File: src/rtl/bus_dma_pkg.sv
// Shared constants and types for the bus_dma copy engine.
// The optional fill mode is enabled by defining BUS_DMA_FILL_EN.
package bus_dma_pkg;

    localparam logic [3:0] REG_SRC  = 4'h0;
    localparam logic [3:0] REG_DST  = 4'h4;
    localparam logic [3:0] REG_LEN  = 4'h8;
    localparam logic [3:0] REG_CTRL = 4'hC;

    // CTRL write bits and STAT read bits share positions where they overlap
    localparam int CTRL_START    = 0;
    localparam int CTRL_CLR_DONE = 1;
    localparam int CTRL_FILL     = 2;
    localparam int CTRL_IRQ_EN   = 3;
    localparam int STAT_BUSY     = 0;
    localparam int STAT_DONE     = 1;

    typedef enum logic [1:0] {IDLE, RD, WR, STEP} dma_state_t;

    function automatic logic [31:0] apply_wmask(input logic [31:0] old_v,
                                                input logic [31:0] new_v,
                                                input logic [3:0]  mask);
        logic [31:0] r;
        for (int b = 0; b < 4; b++) begin
            r[8*b +: 8] = mask[b] ? new_v[8*b +: 8] : old_v[8*b +: 8];
        end
        return r;
    endfunction

endpackage

File: src/rtl/bus_dma_regfile.sv
// Responder side of bus_dma: window decode, SRC/DST/LEN/CTRL registers,
// s_done/s_rdata generation and START/CLR_DONE pulses (FILL bit under BUS_DMA_FILL_EN).
module bus_dma_regfile
    import bus_dma_pkg::*;
#(
    parameter logic [31:0] BASE_ADDR = 32'h0001_0000
) (
    input  logic        clk,
    input  logic        rst,
    input  logic [31:0] s_addr_i,
    input  logic [31:0] s_wdata_i,
    input  logic [3:0]  s_wmask_i,
    input  logic        s_wen_i,
    input  logic        s_ren_i,
    output logic [31:0] s_rdata_o,
    output logic        s_done_o,
    output logic        s_active_o,
    input  logic        busy_i,
    input  logic        done_i,
    output logic [31:0] src_o,
    output logic [31:0] dst_o,
    output logic [15:0] len_o,
    output logic        irq_en_o,
    output logic        fill_o,
    output logic        start_o,
    output logic        clr_done_o
);

    logic        served_q;
    logic        s_done_q;
    logic [31:0] s_rdata_q;
    logic [31:0] src_q;
    logic [31:0] dst_q;
    logic [15:0] len_q;
    logic        irq_en_q;
    logic        fill_q;
    logic        req;
    logic        take;
    logic        ctrl_wr;
    logic        cfg_wr;
    logic [3:0]  off;
    logic [31:0] rd_val;
    logic [31:0] wr_val;
    logic        unused_addr;

    assign req         = s_wen_i | s_ren_i;
    assign s_active_o  = (s_addr_i[31:4] == BASE_ADDR[31:4]);
    // served_q blocks a held request from being taken twice
    assign take        = req & s_active_o & ~served_q;
    assign off         = {s_addr_i[3:2], 2'b00};
    assign unused_addr = ^s_addr_i[1:0];
    assign ctrl_wr     = take & s_wen_i & (off == REG_CTRL) & s_wmask_i[0];
    assign cfg_wr      = take & s_wen_i & ~busy_i;
    assign start_o     = ctrl_wr & s_wdata_i[CTRL_START] & ~busy_i;
    assign clr_done_o  = ctrl_wr & s_wdata_i[CTRL_CLR_DONE];

    always_comb begin
        rd_val = '0;
        wr_val = '0;
        case (off)
            REG_SRC: begin
                rd_val = src_q;
                wr_val = apply_wmask(src_q, s_wdata_i, s_wmask_i);
            end
            REG_DST: begin
                rd_val = dst_q;
                wr_val = apply_wmask(dst_q, s_wdata_i, s_wmask_i);
            end
            REG_LEN: begin
                rd_val = {16'h0, len_q};
                wr_val = apply_wmask({16'h0, len_q}, s_wdata_i, s_wmask_i);
            end
            default: begin
                rd_val[STAT_BUSY]   = busy_i;
                rd_val[STAT_DONE]   = done_i;
                rd_val[CTRL_FILL]   = fill_q;
                rd_val[CTRL_IRQ_EN] = irq_en_q;
            end
        endcase
    end

    always_ff @(posedge clk or posedge rst) begin
        if (rst) begin
            served_q  <= 1'b0;
            s_done_q  <= 1'b0;
            s_rdata_q <= '0;
            src_q     <= '0;
            dst_q     <= '0;
            len_q     <= '0;
            irq_en_q  <= 1'b0;
        end else begin
            s_done_q  <= take;
            s_rdata_q <= (take & s_ren_i) ? rd_val : '0;
            served_q  <= take | (served_q & req);
            if (cfg_wr) begin
                case (off)
                    REG_SRC: src_q <= {wr_val[31:2], 2'b00};
                    REG_DST: dst_q <= {wr_val[31:2], 2'b00};
                    REG_LEN: len_q <= wr_val[15:0];
                    default: ;
                endcase
            end
            if (ctrl_wr) irq_en_q <= s_wdata_i[CTRL_IRQ_EN];
        end
    end

`ifdef BUS_DMA_FILL_EN
    always_ff @(posedge clk or posedge rst) begin
        if (rst)          fill_q <= 1'b0;
        else if (ctrl_wr) fill_q <= s_wdata_i[CTRL_FILL];
    end
`else
    assign fill_q = 1'b0;
`endif

    assign s_done_o  = s_done_q;
    assign s_rdata_o = s_rdata_q;
    assign src_o     = src_q;
    assign dst_o     = dst_q;
    assign len_o     = len_q;
    assign irq_en_o  = irq_en_q;
    assign fill_o    = fill_q;

endmodule

File: src/rtl/bus_dma.sv
// Memory-to-memory word copy engine: register responder plus bus initiator FSM.
// Define BUS_DMA_FILL_EN to enable pattern-fill mode (CTRL bit2).
module bus_dma
    import bus_dma_pkg::*;
#(
    parameter logic [31:0] BASE_ADDR = 32'h0001_0000
) (
    input  logic        clk,
    input  logic        rst,
    input  logic [31:0] s_addr,
    input  logic [31:0] s_wdata,
    input  logic [3:0]  s_wmask,
    input  logic        s_wen,
    input  logic        s_ren,
    output logic [31:0] s_rdata,
    output logic        s_done,
    output logic        s_active,
    output logic [31:0] m_addr,
    output logic [31:0] m_wdata,
    output logic [3:0]  m_wmask,
    output logic        m_wen,
    output logic        m_ren,
    input  logic [31:0] m_rdata,
    input  logic        m_done,
    output logic        irq
);

    dma_state_t  state_q;
    logic [31:0] cur_src_q;
    logic [31:0] cur_dst_q;
    logic [15:0] cnt_q;
    logic        busy_q;
    logic        done_q;
    logic        fill_run_q;
    logic        m_ren_q;
    logic        m_wen_q;
    logic [31:0] m_addr_q;
    logic [31:0] m_wdata_q;

    logic [31:0] src;
    logic [31:0] dst;
    logic [15:0] len;
    logic        irq_en;
    logic        fill;
    logic        start;
    logic        clr_done;

    bus_dma_regfile #(.BASE_ADDR(BASE_ADDR)) u_regfile (
        .clk        (clk),
        .rst        (rst),
        .s_addr_i   (s_addr),
        .s_wdata_i  (s_wdata),
        .s_wmask_i  (s_wmask),
        .s_wen_i    (s_wen),
        .s_ren_i    (s_ren),
        .s_rdata_o  (s_rdata),
        .s_done_o   (s_done),
        .s_active_o (s_active),
        .busy_i     (busy_q),
        .done_i     (done_q),
        .src_o      (src),
        .dst_o      (dst),
        .len_o      (len),
        .irq_en_o   (irq_en),
        .fill_o     (fill),
        .start_o    (start),
        .clr_done_o (clr_done)
    );

    always_ff @(posedge clk or posedge rst) begin
        if (rst) begin
            state_q    <= IDLE;
            cur_src_q  <= '0;
            cur_dst_q  <= '0;
            cnt_q      <= '0;
            busy_q     <= 1'b0;
            done_q     <= 1'b0;
            fill_run_q <= 1'b0;
            m_ren_q    <= 1'b0;
            m_wen_q    <= 1'b0;
            m_addr_q   <= '0;
            m_wdata_q  <= '0;
        end else begin
            if (clr_done) done_q <= 1'b0;
            case (state_q)
                IDLE: begin
                    if (start) begin
                        if (len == 16'd0) begin
                            done_q <= 1'b1;
                        end else begin
                            done_q     <= 1'b0;
                            busy_q     <= 1'b1;
                            cur_src_q  <= src;
                            cur_dst_q  <= dst;
                            cnt_q      <= len;
                            fill_run_q <= fill;
                            if (fill) begin
                                state_q   <= WR;
                                m_wen_q   <= 1'b1;
                                m_addr_q  <= dst;
                                m_wdata_q <= src;
                            end else begin
                                state_q  <= RD;
                                m_ren_q  <= 1'b1;
                                m_addr_q <= src;
                            end
                        end
                    end
                end
                RD: begin
                    if (m_done) begin
                        // m_wdata_q doubles as the latched read word
                        state_q   <= WR;
                        m_ren_q   <= 1'b0;
                        m_wen_q   <= 1'b1;
                        m_addr_q  <= cur_dst_q;
                        m_wdata_q <= m_rdata;
                    end
                end
                WR: begin
                    if (m_done) begin
                        state_q <= STEP;
                        m_wen_q <= 1'b0;
                    end
                end
                STEP: begin
                    cur_src_q <= cur_src_q + 32'd4;
                    cur_dst_q <= cur_dst_q + 32'd4;
                    cnt_q     <= cnt_q - 16'd1;
                    if (cnt_q == 16'd1) begin
                        state_q <= IDLE;
                        busy_q  <= 1'b0;
                        done_q  <= 1'b1;
                    end else if (fill_run_q) begin
                        state_q  <= WR;
                        m_wen_q  <= 1'b1;
                        m_addr_q <= cur_dst_q + 32'd4;
                    end else begin
                        state_q  <= RD;
                        m_ren_q  <= 1'b1;
                        m_addr_q <= cur_src_q + 32'd4;
                    end
                end
                default: state_q <= IDLE;
            endcase
        end
    end

    assign m_addr  = m_addr_q;
    assign m_wdata = m_wdata_q;
    assign m_wmask = 4'hF;
    assign m_wen   = m_wen_q;
    assign m_ren   = m_ren_q;
    assign irq     = done_q & irq_en;

endmodule

File: config.mk
export PLATFORM = ihp-sg13g2
export DESIGN_NAME = bus_dma
export DESIGN_NICKNAME = d
export VERILOG_FILES = /design/src/rtl/bus_dma_pkg.sv /design/src/rtl/bus_dma_regfile.sv /design/src/rtl/bus_dma.sv
export SDC_FILE = /design/constraint.sdc
export NUM_CORES = 1
export LEC_CHECK = 0
export BUFFER_PORTS_ARGS = -buffer_cell sg13g2_buf_1
export CORE_MARGIN = 25
export CORE_UTILIZATION = 30
export DETAILED_ROUTE_END_ITERATION = 12
export PLACE_DENSITY = 0.55
export SLEW_MARGIN = 20
export SYNTH_ARGS = -nofsm -noshare
export SYNTH_HDL_FRONTEND = slang
export SYNTH_SLANG_ARGS = --single-unit
File: constraint.sdc
create_clock -name clk -period 7.6 [get_ports clk]
set_input_delay 1.52 -clock clk [delete_from_list [all_inputs] [get_ports clk]]
set_output_delay 1.52 -clock clk [all_outputs]
set_load 0.03 [all_outputs]
==> results.py, run 1 <==
metrics = {
    "clock_tree": {
        "cts_tree": "done",
        "clk-insertion-delay-late_ns": 0.27,
        "numCtsBuffers": 41,
        "clockRootBuffer": "buf_16",
        "clkSinkCount": 255,
        "cts_setup_buffers": 0,
        "ctsResizeCount": 0,
        "path_clk_slew_ns": 0.02,
        "cts_buffer_depth": 3,
        "hold_buffers": 0,
        "cts_max_level": 3,
    },
    "logic_synthesis": {
        "synthFlopType": "dfrbpq_1",
        "syn-cell-area_sq_mm": 0.0245,
        "synth_cells": 1418,
        "yosys.area_share.xor_xnor_pct": 1.42,
        "synth_comb_area_leader": "simple AND/OR/NAND/NOR gates",
        "synth_area_leaders": "dfrbpq_1, mux2_1, o21ai_1",
        "synth_cell_types": 36,
        "ys_seq_area_share_pct": 51.1,
        "yosysTopAreaCellShare_pct": 51.1,
        "yosys_warnings": 1,
        "synth_compound_area_share_pct": 14.7,
        "yosysTopAreaCell": "dfrbpq_1",
        "yosys.area_share.simple_pct": 16.4,
        "syn_area_per_cell_sq_um": 17.2,
        "synth.most_common_cell": "dfrbpq_1",
        "synthMuxAreaShare_pct": 9.57,
        "ys_top_cells_by_count": "dfrbpq_1, mux2_1, o21ai_1",
        "yosys_register_bits": 255,
    },
    "timing": {
        "period_minus_slack_ns": 3.90,
        "finalMaxSlewViolations": 0,
        "tns_ns": 0,
        "slew_headroom_pct": 78.9,
        "fmax_mhz": 256,
        "finalClockSkew_ns": 0.00878,
        "post-route-period-util_pct": 51.3,
        "finalSetupViolations": 0,
        "rsz0062_at_grt": "false",
        "worstMarginPinSlew_ns": 0.530,
        "finalHoldViolations": 0,
        "drv_fanout": 0,
    },
    "drt": {
        "wirelength_mm": 61.1,
        "drc": 0,
        "antenna_left": 0,
        "num_vias": 11374,
        "avgViaCountPerCell": 6.76,
        "drt_iter0_markers": 877,
        "firstDrtPassIters": 4,
        "wl_per_cell_um": 36.3,
    },
    "pwr": {
        "irDropWorstVdd_mv": 2.38,
        "p_leak_nw": 3460,
        "power_density_mw_per_mm2": 114,
    },
    "die": {
        "row_count": 75,
        "start_util_pct": 30.3,
        "die-height_um": 336,
        "die_w_um": 336,
        "die_area_sq_mm": 0.113,
        "io_pins": 210,
        "core_area_sq_mm": 0.0807,
        "n_tap_cell": 0,
    },
    "worst_hold_path": {
        "hold_class": "flop to flop",
    },
    "global_route": {
        "grt_max_degree": 9,
        "grt_pass1_vias": 11749,
        "grt_antenna_before_repair": 0,
        "grt_pass1_wl_mm": 89.6,
        "overflow": 0,
        "track_usage_pct": 6.97,
    },
    "layout": {
        "final-seq-area_sq_mm": 0.0125,
        "drive_above_1_share_pct": 3.09,
        "syn_to_final_growth_pct": 12.7,
        "final_nets": 1789,
        "multi_input_area_sq_mm": 0.0103,
        "antenna_cells": 0,
        "utilization_pct": 34.2,
        "fill_cells": 5195,
    },
    "critical_path": {
        "worstPathRequired_ns": 6.08,
        "path_class": "primary input to primary output",
        "critPathLaunchType": "primary input",
        "cp-end-kind": "primary output",
        "worst-path-max-fanout": 5,
        "critical_path_arrival_ns": 2.38,
    },
    "outcome": {
        "status": "finished, final reports clean",
    },
    "job": {
        "max-cap-violations": 0,
    },
    "placed_design": {
        "place_hpwl_mm": 48.6,
        "port_buffers": 201,
        "gp_congestion": 0.574,
    },
}
-- routing by layer --
metal   vias to the layer above  share of wire, %  track usage, %  wire (um)
Metal4                        0               3.1           0.163       1920
Metal5                        -                 0               0          0
Metal2                     5387                48            16.0      29300
Metal1                     5711                 -               -          -
Metal3                      276                49            12.1      29900
-- per-stage QoR --
stage               hold slack, ns  area [sq um]  worst slack (ns)  instances  power, mW
finish                       0.281         27600              3.70       1683       3.13
floorplan                    0.266         24500              1.56       1422       1.92
global placement             0.276         25700              3.69       1641       1.94
global route                 0.313         27600              3.64       1683       3.21
detailed placement           0.278         25700              3.70       1641       1.94
CTS                          0.284         27600              3.70       1683       3.14
-- cell usage in the layout, fill, tap and decap left out --
cell type	instances
xnor2_1	17
and3_1	11
or3_1	3
nand2_1	115
nand2_2	1
nand3_1	35
and4_1	4
a21oi_2	2
nor2_2	1
buf_1	351
dfrbpq_1	255
a22oi_1	70
nor4_2	6
a221oi_1	31
mux2_1	129
o21ai_1	126
a21oi_1	113
inv_1	59
nor3_1	24
inv_2	1
nand4_1	21
buf_16	41
nor2b_1	12
or4_1	3
nor4_1	20
tielo	2
nand3b_1	5
nor2_1	121
tiehi	4
and2_1	54
nand2b_1	13
xor2_1	7
or2_1	11
a21o_1	15
-- worst max-delay path, cell delays in order --
cell,delay (ns)
buf_1,0.05
or4_1,0.20
nor4_1,0.11
nand3_1,0.27
inv_2,0.06
buf_1,0.17
-- sequential cells by signal, summed over array words and instances, names as in the netlist --
name                 count
u_regfile.served_q       1
m_wen                    1
u_regfile.dst_o         30
busy_q                   1
u_regfile.s_rdata_o     32
u_regfile.src_o         30
cur_src_q               30
u_regfile.len_o         16
state_q                  2
m_ren                    1
u_regfile.s_done_o       1
m_addr                  30
done_q                   1
u_regfile.irq_en_o       1
m_wdata                 32
cnt_q                   16
cur_dst_q               30
-- path summary, 6_finish.rpt --
kind	start	endpoint	slack, ns	depth (start not counted)
worst min-delay path	m_addr[11]	m_addr[11]	0.28	2
worst min register to register	m_addr[11]	m_addr[11]	0.28	2
min in group asynchronous	rst	u_regfile.dst_o[28]	1.62	2
max in group asynchronous	rst	m_wdata[28]	4.45	9
worst max-delay path	s_addr[7]	s_active	3.70	6
worst max register to register	u_regfile.len_o[15]	cur_dst_q[2]	5.37	9
-- power breakdown --
group          internal (mW)  switching (mW)
sequential              1.81         0.00427
combinational         0.0352          0.0815
clock                  0.786           0.416
total                   2.63           0.502
-- layout make-up --
| type | instances | area share, % |
|---|---|---|
| clock buffers | 41 | 6.75 |
| clock inverters | 1 | 0.0197 |
| inverters | 59 | 1.17 |
| multi-input cells | 970 | 37.3 |
| flip-flops and latches | 255 | 45.3 |
| tie cells | 6 | 0.158 |
| repair buffers | 351 | 9.24 |
-- kinds of logic (layout without fill, tap and decap cells) --
kind of cell | after synthesis | in the layout
simple gates | 460 | 460
compound gates | 357 | 357
flops | 255 | 255
buf+inv | 191 | 452
mux | 129 | 129
xor+xnor | 24 | 24
other cells | 2 | 6
No activity file was read; power rests on OpenSTA's default activity.
==> inputs of run 2 (changes only) <==
Clock period 7.6 ns to 3.65 ns, I/O delays scaled along.
==> results.py, run 2 (synthesized netlist as in run 1, its figures left out) <==
metrics = {
    "clock_tree": {
        "ctsResizeCount": 0,
        "path_clk_slew_ns": 0.03,
        "clockRootBuffer": "buf_16",
        "hold_buffers": 0,
        "cts_tree": "done",
        "cts_setup_buffers": 0,
        "clkSinkCount": 255,
        "clk-insertion-delay-late_ns": 0.27,
        "cts_max_level": 3,
        "numCtsBuffers": 41,
        "cts_buffer_depth": 3,
    },
    "drt": {
        "wl_per_cell_um": 36.5,
        "num_vias": 11363,
        "drc": 0,
        "avgViaCountPerCell": 6.72,
        "antenna_left": 0,
        "wirelength_mm": 61.7,
        "drt_iter0_markers": 608,
        "firstDrtPassIters": 5,
    },
    "global_route": {
        "grt_max_degree": 9,
        "overflow": 0,
        "grt_antenna_before_repair": 0,
        "global_route.usage.metal2_pct": 16.0,
        "track_usage_pct": 7.10,
        "use_metal4_pct": 0.185,
        "grt_pass1_vias": 11967,
        "grt_pass1_wl_mm": 91.3,
        "use_metal3_pct": 12.5,
        "grt.busiest_layer": "Metal2",
    },
    "critical_path": {
        "cp-end-kind": "flop",
        "worstPathRequired_ns": 3.79,
        "worst-path-max-fanout": 8,
        "setup.worst_path.start": "s_addr[2]",
        "critical_path_arrival_ns": 2.67,
        "r2r-start": "u_regfile.len_o[14]",
        "path_class": "primary input to flop",
        "critPathLaunchType": "primary input",
    },
    "timing": {
        "finalClockSkew_ns": 0.00794,
        "worstMarginPinSlew_ns": 0.475,
        "fmax_mhz": 396,
        "finalSetupViolations": 0,
        "finalMaxSlewViolations": 0,
        "finalHoldViolations": 0,
        "slew_headroom_pct": 81.1,
        "post-route-period-util_pct": 69.2,
        "drv_fanout": 0,
        "rsz0062_at_grt": "false",
        "period_minus_slack_ns": 2.52,
        "tns_ns": 0,
    },
    "layout": {
        "fill_cells": 5229,
        "final_nets": 1797,
        "antenna_cells": 0,
        "final_common_cell": "buf_1",
        "syn_to_final_growth_pct": 13.0,
        "drive_above_1_share_pct": 3.19,
        "final_cell_mix": "buf_1, dfrbpq_1, mux2_1, o21ai_1, nor2_1",
    },
    "pwr": {
        "pwr-share-comb_pct": 3.8,
        "p_clk_share_pct": 38.3,
        "seqPwrFrac_pct": 57.9,
        "irDropWorstVdd_mv": 4.86,
        "switching_power_mw": 1.04,
        "swShare_pct": 15.9,
        "internal_power_mw": 5.47,
        "power_density_mw_per_mm2": 236,
        "p_leak_nw": 3450,
        "finalPower_mw": 6.51,
    },
    "die": {
        "die_w_um": 336,
        "n_tap_cell": 0,
        "core_area_sq_mm": 0.0807,
        "die_area_sq_mm": 0.113,
        "row_count": 75,
        "io_pins": 210,
        "die-height_um": 336,
        "start_util_pct": 30.3,
    },
    "placed_design": {
        "port_buffers": 201,
        "place_hpwl_mm": 49.3,
        "gp_congestion": 0.577,
    },
    "job": {
        "max-cap-violations": 0,
    },
    "worst_hold_path": {
        "hold_class": "flop to flop",
        "hold_start": "m_addr[12]",
    },
    "outcome": {
        "status": "finished, final reports clean",
    },
}
[run 2: cell types whose count changed in the layout (fill, tap and decap cells not counted)]
| cell | change |
|---|---|
| buf_2 | +1 |
| buf_1 | +7 |
| inv_2 | +1 |
| inv_1 | -1 |
[run 2: metal layers]
layer	wire [um]	vias up
Metal2	29500	5402
Metal3	30700	239
Metal1	-	5722
Metal4	1490	0
Metal5	0	-
[run 2: path summary, 6_finish.rpt]
check	end	slack [ns]	cells after the start
worst max register to register	m_addr[8]	1.41	10
max in group asynchronous	cur_src_q[9]	1.93	6
min in group asynchronous	u_regfile.src_o[22]	0.91	3
worst max-delay path	cur_src_q[12]	1.13	11
worst min-delay path	m_addr[12]	0.28	2
worst min register to register	m_addr[12]	0.28	2
[run 2: cell type report]
| type | count | area, sq um | area share, % |
|---|---|---|---|
| tie | 6 | 43.5 | 0.158 |
| timing repair buffer | 359 | 2610 | 9.44 |
| clock inverter | 1 | 5.44 | 0.0197 |
| clock buffer | 41 | 1860 | 6.73 |
| inverter | 59 | 325 | 1.18 |
| multi-input combinational | 970 | 10300 | 37.3 |
| sequential | 255 | 12500 | 45.2 |
[run 2: worst max-delay path: stages]
cell	delay, ns
buf_1	0.15
nand3_1	0.17
nor4_1	0.32
and2_1	0.21
buf_1	0.14
and2_1	0.19
buf_1	0.18
buf_1	0.22
buf_1	0.19
a22oi_1	0.10
nand2_1	0.06
[run 2: per-stage QoR]
stage | instance area, sq um | hold slack (ns) | instances | setup WS [ns] | utilization (%)
floorplan | 24500 | 0.266 | 1422 | 0.532 | -
detailed placement | 25800 | 0.277 | 1649 | 0.860 | 31.9
finish | 27600 | 0.284 | 1691 | 1.13 | 34.2
global placement | 25800 | 0.272 | 1649 | 0.904 | 31.9
CTS | 27600 | 0.283 | 1691 | 1.17 | 34.2
global route | 27600 | 0.288 | 1691 | 1.00 | 34.2
[run 2: power by group through the flow]
stage	logic, mW	registers [mW]	clock network [mW]
4_1_cts	0.247	3.77	2.53
3_3_place_gp	0.245	3.80	0
5_1_grt	0.271	3.77	2.63
6_report	0.245	3.77	2.50
3_5_place_dp	0.246	3.80	0
2_1_floorplan	0.120	3.84	0
==> inputs of run 3 (changes only) <==
Settings changed: ABC_AREA set to 1.
Clock period 3.65 ns to 2.5 ns, I/O delays scaled along.
==> results.py, run 3 <==
metrics = {
    "critical_path": {
        "critPathSlowestCell": "dfrbpq_2",
        "r2r_slack_ns": 0.16,
        "worstPathRequired_ns": 2.69,
        "r2r-start": "cur_dst_q[2]",
        "worst-path-max-fanout": 3,
        "path_class": "flop to flop",
        "cp_cell_sequence": "nand2_2 > nor3_2 > nand4_1 > buf_2 > nor3_2 > nand4_1 > nor3_2 > nand4_1 > nor3_2 > nand3_1 > nor3_2 > nand3_1 > nor3_2 > nand2_2 > nand2_2 > nand3_1 > nand2_1 > nand2_2",
        "critical_path_buf_inv_count": 1,
        "critical_path_arrival_ns": 2.52,
        "reg2reg_to": "cur_dst_q[31]",
        "crit_family": "simple AND/OR/NAND/NOR gates",
        "critPathLaunchType": "flop",
        "reg2regPathDepth": 18,
        "path_common_cell": "nor3_2",
        "cp-end-kind": "flop",
        "critPathMaxStageDelay_ns": 0.18,
    },
    "layout": {
        "syn_to_final_growth_pct": 18.6,
        "antenna_cells": 0,
        "fill_cells": 4695,
        "final_cell_mix": "buf_1, dfrbpq_1, nand2_1, o21ai_1, a21oi_1",
        "final_nets": 1847,
        "drive_above_1_share_pct": 6.09,
        "final_common_cell": "buf_1",
    },
    "logic_synthesis": {
        "synth.most_common_cell": "dfrbpq_1",
        "yosys_register_bits": 255,
        "yosys_warnings": 1,
        "synth_compound_area_share_pct": 19.5,
        "synth_area_leaders": "dfrbpq_1, nand2_1, o21ai_1",
        "synth_cells": 1369,
        "syn_area_per_cell_sq_um": 16.3,
        "synthMuxAreaShare_pct": 2.92,
        "synthFlopType": "dfrbpq_1",
        "yosysTopAreaCell": "dfrbpq_1",
        "yosys.area_share.simple_pct": 14.3,
        "synth_cell_types": 29,
        "yosys.area_share.xor_xnor_pct": 1.10,
        "ys_top_cells_by_count": "dfrbpq_1, nand2_1, o21ai_1",
        "yosysTopAreaCellShare_pct": 55.8,
        "ys_seq_area_share_pct": 55.8,
        "synth_comb_area_leader": "compound AO/OA/AOI/OAI gates",
        "syn-cell-area_sq_mm": 0.0224,
    },
    "drt": {
        "wirelength_mm": 54.0,
        "num_vias": 10740,
        "wl_per_cell_um": 31.0,
        "antenna_left": 0,
        "firstDrtPassIters": 5,
        "avgViaCountPerCell": 6.17,
        "drc": 0,
        "drt_iter0_markers": 496,
    },
    "timing": {
        "post-route-period-util_pct": 93.5,
        "worstMarginPinSlew_ns": 0.334,
        "finalMaxSlewViolations": 0,
        "finalHoldViolations": 0,
        "slew_headroom_pct": 86.7,
        "finalSetupViolations": 0,
        "period_minus_slack_ns": 2.34,
        "fmax_mhz": 428,
        "drv_fanout": 0,
        "finalClockSkew_ns": 0.00565,
        "holdWs_ns": 0.294,
        "rsz0062_at_grt": "true",
    },
    "global_route": {
        "overflow": 0,
        "grt_pass1_vias": 11106,
        "grt_pass1_wl_mm": 79.9,
        "track_usage_pct": 6.63,
        "grt_max_degree": 9,
        "grt_antenna_before_repair": 0,
    },
    "worst_hold_path": {
        "whs_path_depth": 2,
        "hold_start": "m_addr[26]",
        "holdPathEnd": "m_addr[26]",
        "hold_class": "flop to flop",
    },
    "die": {
        "die_area_sq_mm": 0.104,
        "n_tap_cell": 0,
        "start_util_pct": 30.6,
        "die-height_um": 323,
        "io_pins": 210,
        "die_w_um": 323,
        "row_count": 71,
        "core_area_sq_mm": 0.0732,
    },
    "clock_tree": {
        "clockRootBuffer": "buf_8",
        "hold_buffers": 0,
        "cts_max_level": 3,
        "cts_buffer_depth": 3,
        "clk-insertion-delay-late_ns": 0.30,
        "clkSinkCount": 255,
        "numCtsBuffers": 41,
        "cts_tree": "done",
        "path_clk_slew_ns": 0.03,
    },
    "pwr": {
        "irDropWorstVdd_mv": 8.27,
        "finalPower_mw": 13.8,
        "p_leak_nw": 3040,
        "power_density_mw_per_mm2": 519,
    },
    "placed_design": {
        "port_buffers": 201,
        "place_hpwl_mm": 43.8,
        "gp_congestion": 0.577,
    },
    "job": {
        "max-cap-violations": 0,
    },
    "outcome": {
        "status": "finished, final reports clean",
    },
}
[run 3: cell types whose count changed in the layout (fill, tap and decap cells not counted), sizes merged, moves of 27 or more]
cell	change
nand2	+119
mux2	-93
inv	+72
nor2	-60
buf	+58
and2	-53
o21ai	+43
a21oi	+27
[run 3: worst register-to-register path, stage by stage, from the launching register on]
cell	delay (ns)
dfrbpq_2	0.18
nand2_2	0.07
nor3_2	0.13
nand4_1	0.17
buf_2	0.12
nor3_2	0.10
nand4_1	0.18
nor3_2	0.12
nand4_1	0.16
nor3_2	0.14
nand3_1	0.16
nor3_2	0.10
nand3_1	0.13
nor3_2	0.16
nand2_2	0.08
nand2_2	0.04
nand3_1	0.08
nand2_1	0.06
nand2_2	0.04
[run 3: cell families (layout without fill, tap and decap cells)]
| family | count (synthesis) | count (layout) |
|---|---|---|
| xor+xnor | 17 | 17 |
| other cells | 2 | 6 |
| mux | 36 | 36 |
| buf+inv | 222 | 590 |
| flops | 255 | 255 |
| simple gates | 396 | 396 |
| compound gates | 441 | 441 |
[run 3: layer usage]
layer | global-route usage, % | vias up | wire length, um
Metal1 | - | 5633 | -
Metal2 | 14.7 | 4928 | 25700
Metal3 | 12.1 | 175 | 27600
Metal4 | 0 | 4 | 727
Metal5 | 0 | - | 12
[run 3: metrics by stage]
stage / util (%) / TNS (ns) / instances / setup slack, ns / cell area, sq um
3_5_place_dp: 33.8 / 0 / 1687 / 0.0696 / 24800
3_3_place_gp: 33.8 / 0 / 1687 / 0.0913 / 24800
4_1_cts: 36.1 / 0 / 1729 / 0.0878 / 26400
2_1_floorplan: - / 0 / 1373 / 0.0355 / 22400
6_report: 36.3 / 0 / 1741 / 0.162 / 26500
5_1_grt: 36.3 / -0.176 / 1741 / -0.0658 / 26500
[run 3: area by class of cell]
class	instances	area (sq um)	share of cell area, %
clock buffer	41	1660	6.27
clock inverter	1	5.44	0.0205
inverter	131	726	2.73
multi-input combinational	890	8480	31.9
sequential	255	12500	47.1
tie	6	43.5	0.164
timing repair buffer	417	3120	11.8
[run 3: worst max path at each step]
stage | startpoint | to | depth (start not counted)
after floorplan | s_addr[26] | cur_dst_q[14] | 16
after global placement | s_addr[15] | m_addr[6] | 16
after detailed placement | s_addr[11] | m_addr[6] | 16
after CTS | cur_src_q[4] | cur_src_q[28] | 23
after global routing | cur_dst_q[2] | cur_dst_q[31] | 18
final | cur_dst_q[2] | cur_dst_q[31] | 18
[run 3: power breakdown]
| group | internal, mW | switching, mW |
|---|---|---|
| logic | 1.13 | 2.11 |
| clock network | 2.12 | 1.19 |
| registers | 6.88 | 0.337 |
| total | 10.1 | 3.64 |
[run 3: what timing repair did]
action / CTS / global route
resized for setup: 0 / 10
setup buffers: 0 / 12
hold endpoints to repair: 0 / 0
setup endpoints to repair: 0 / 19
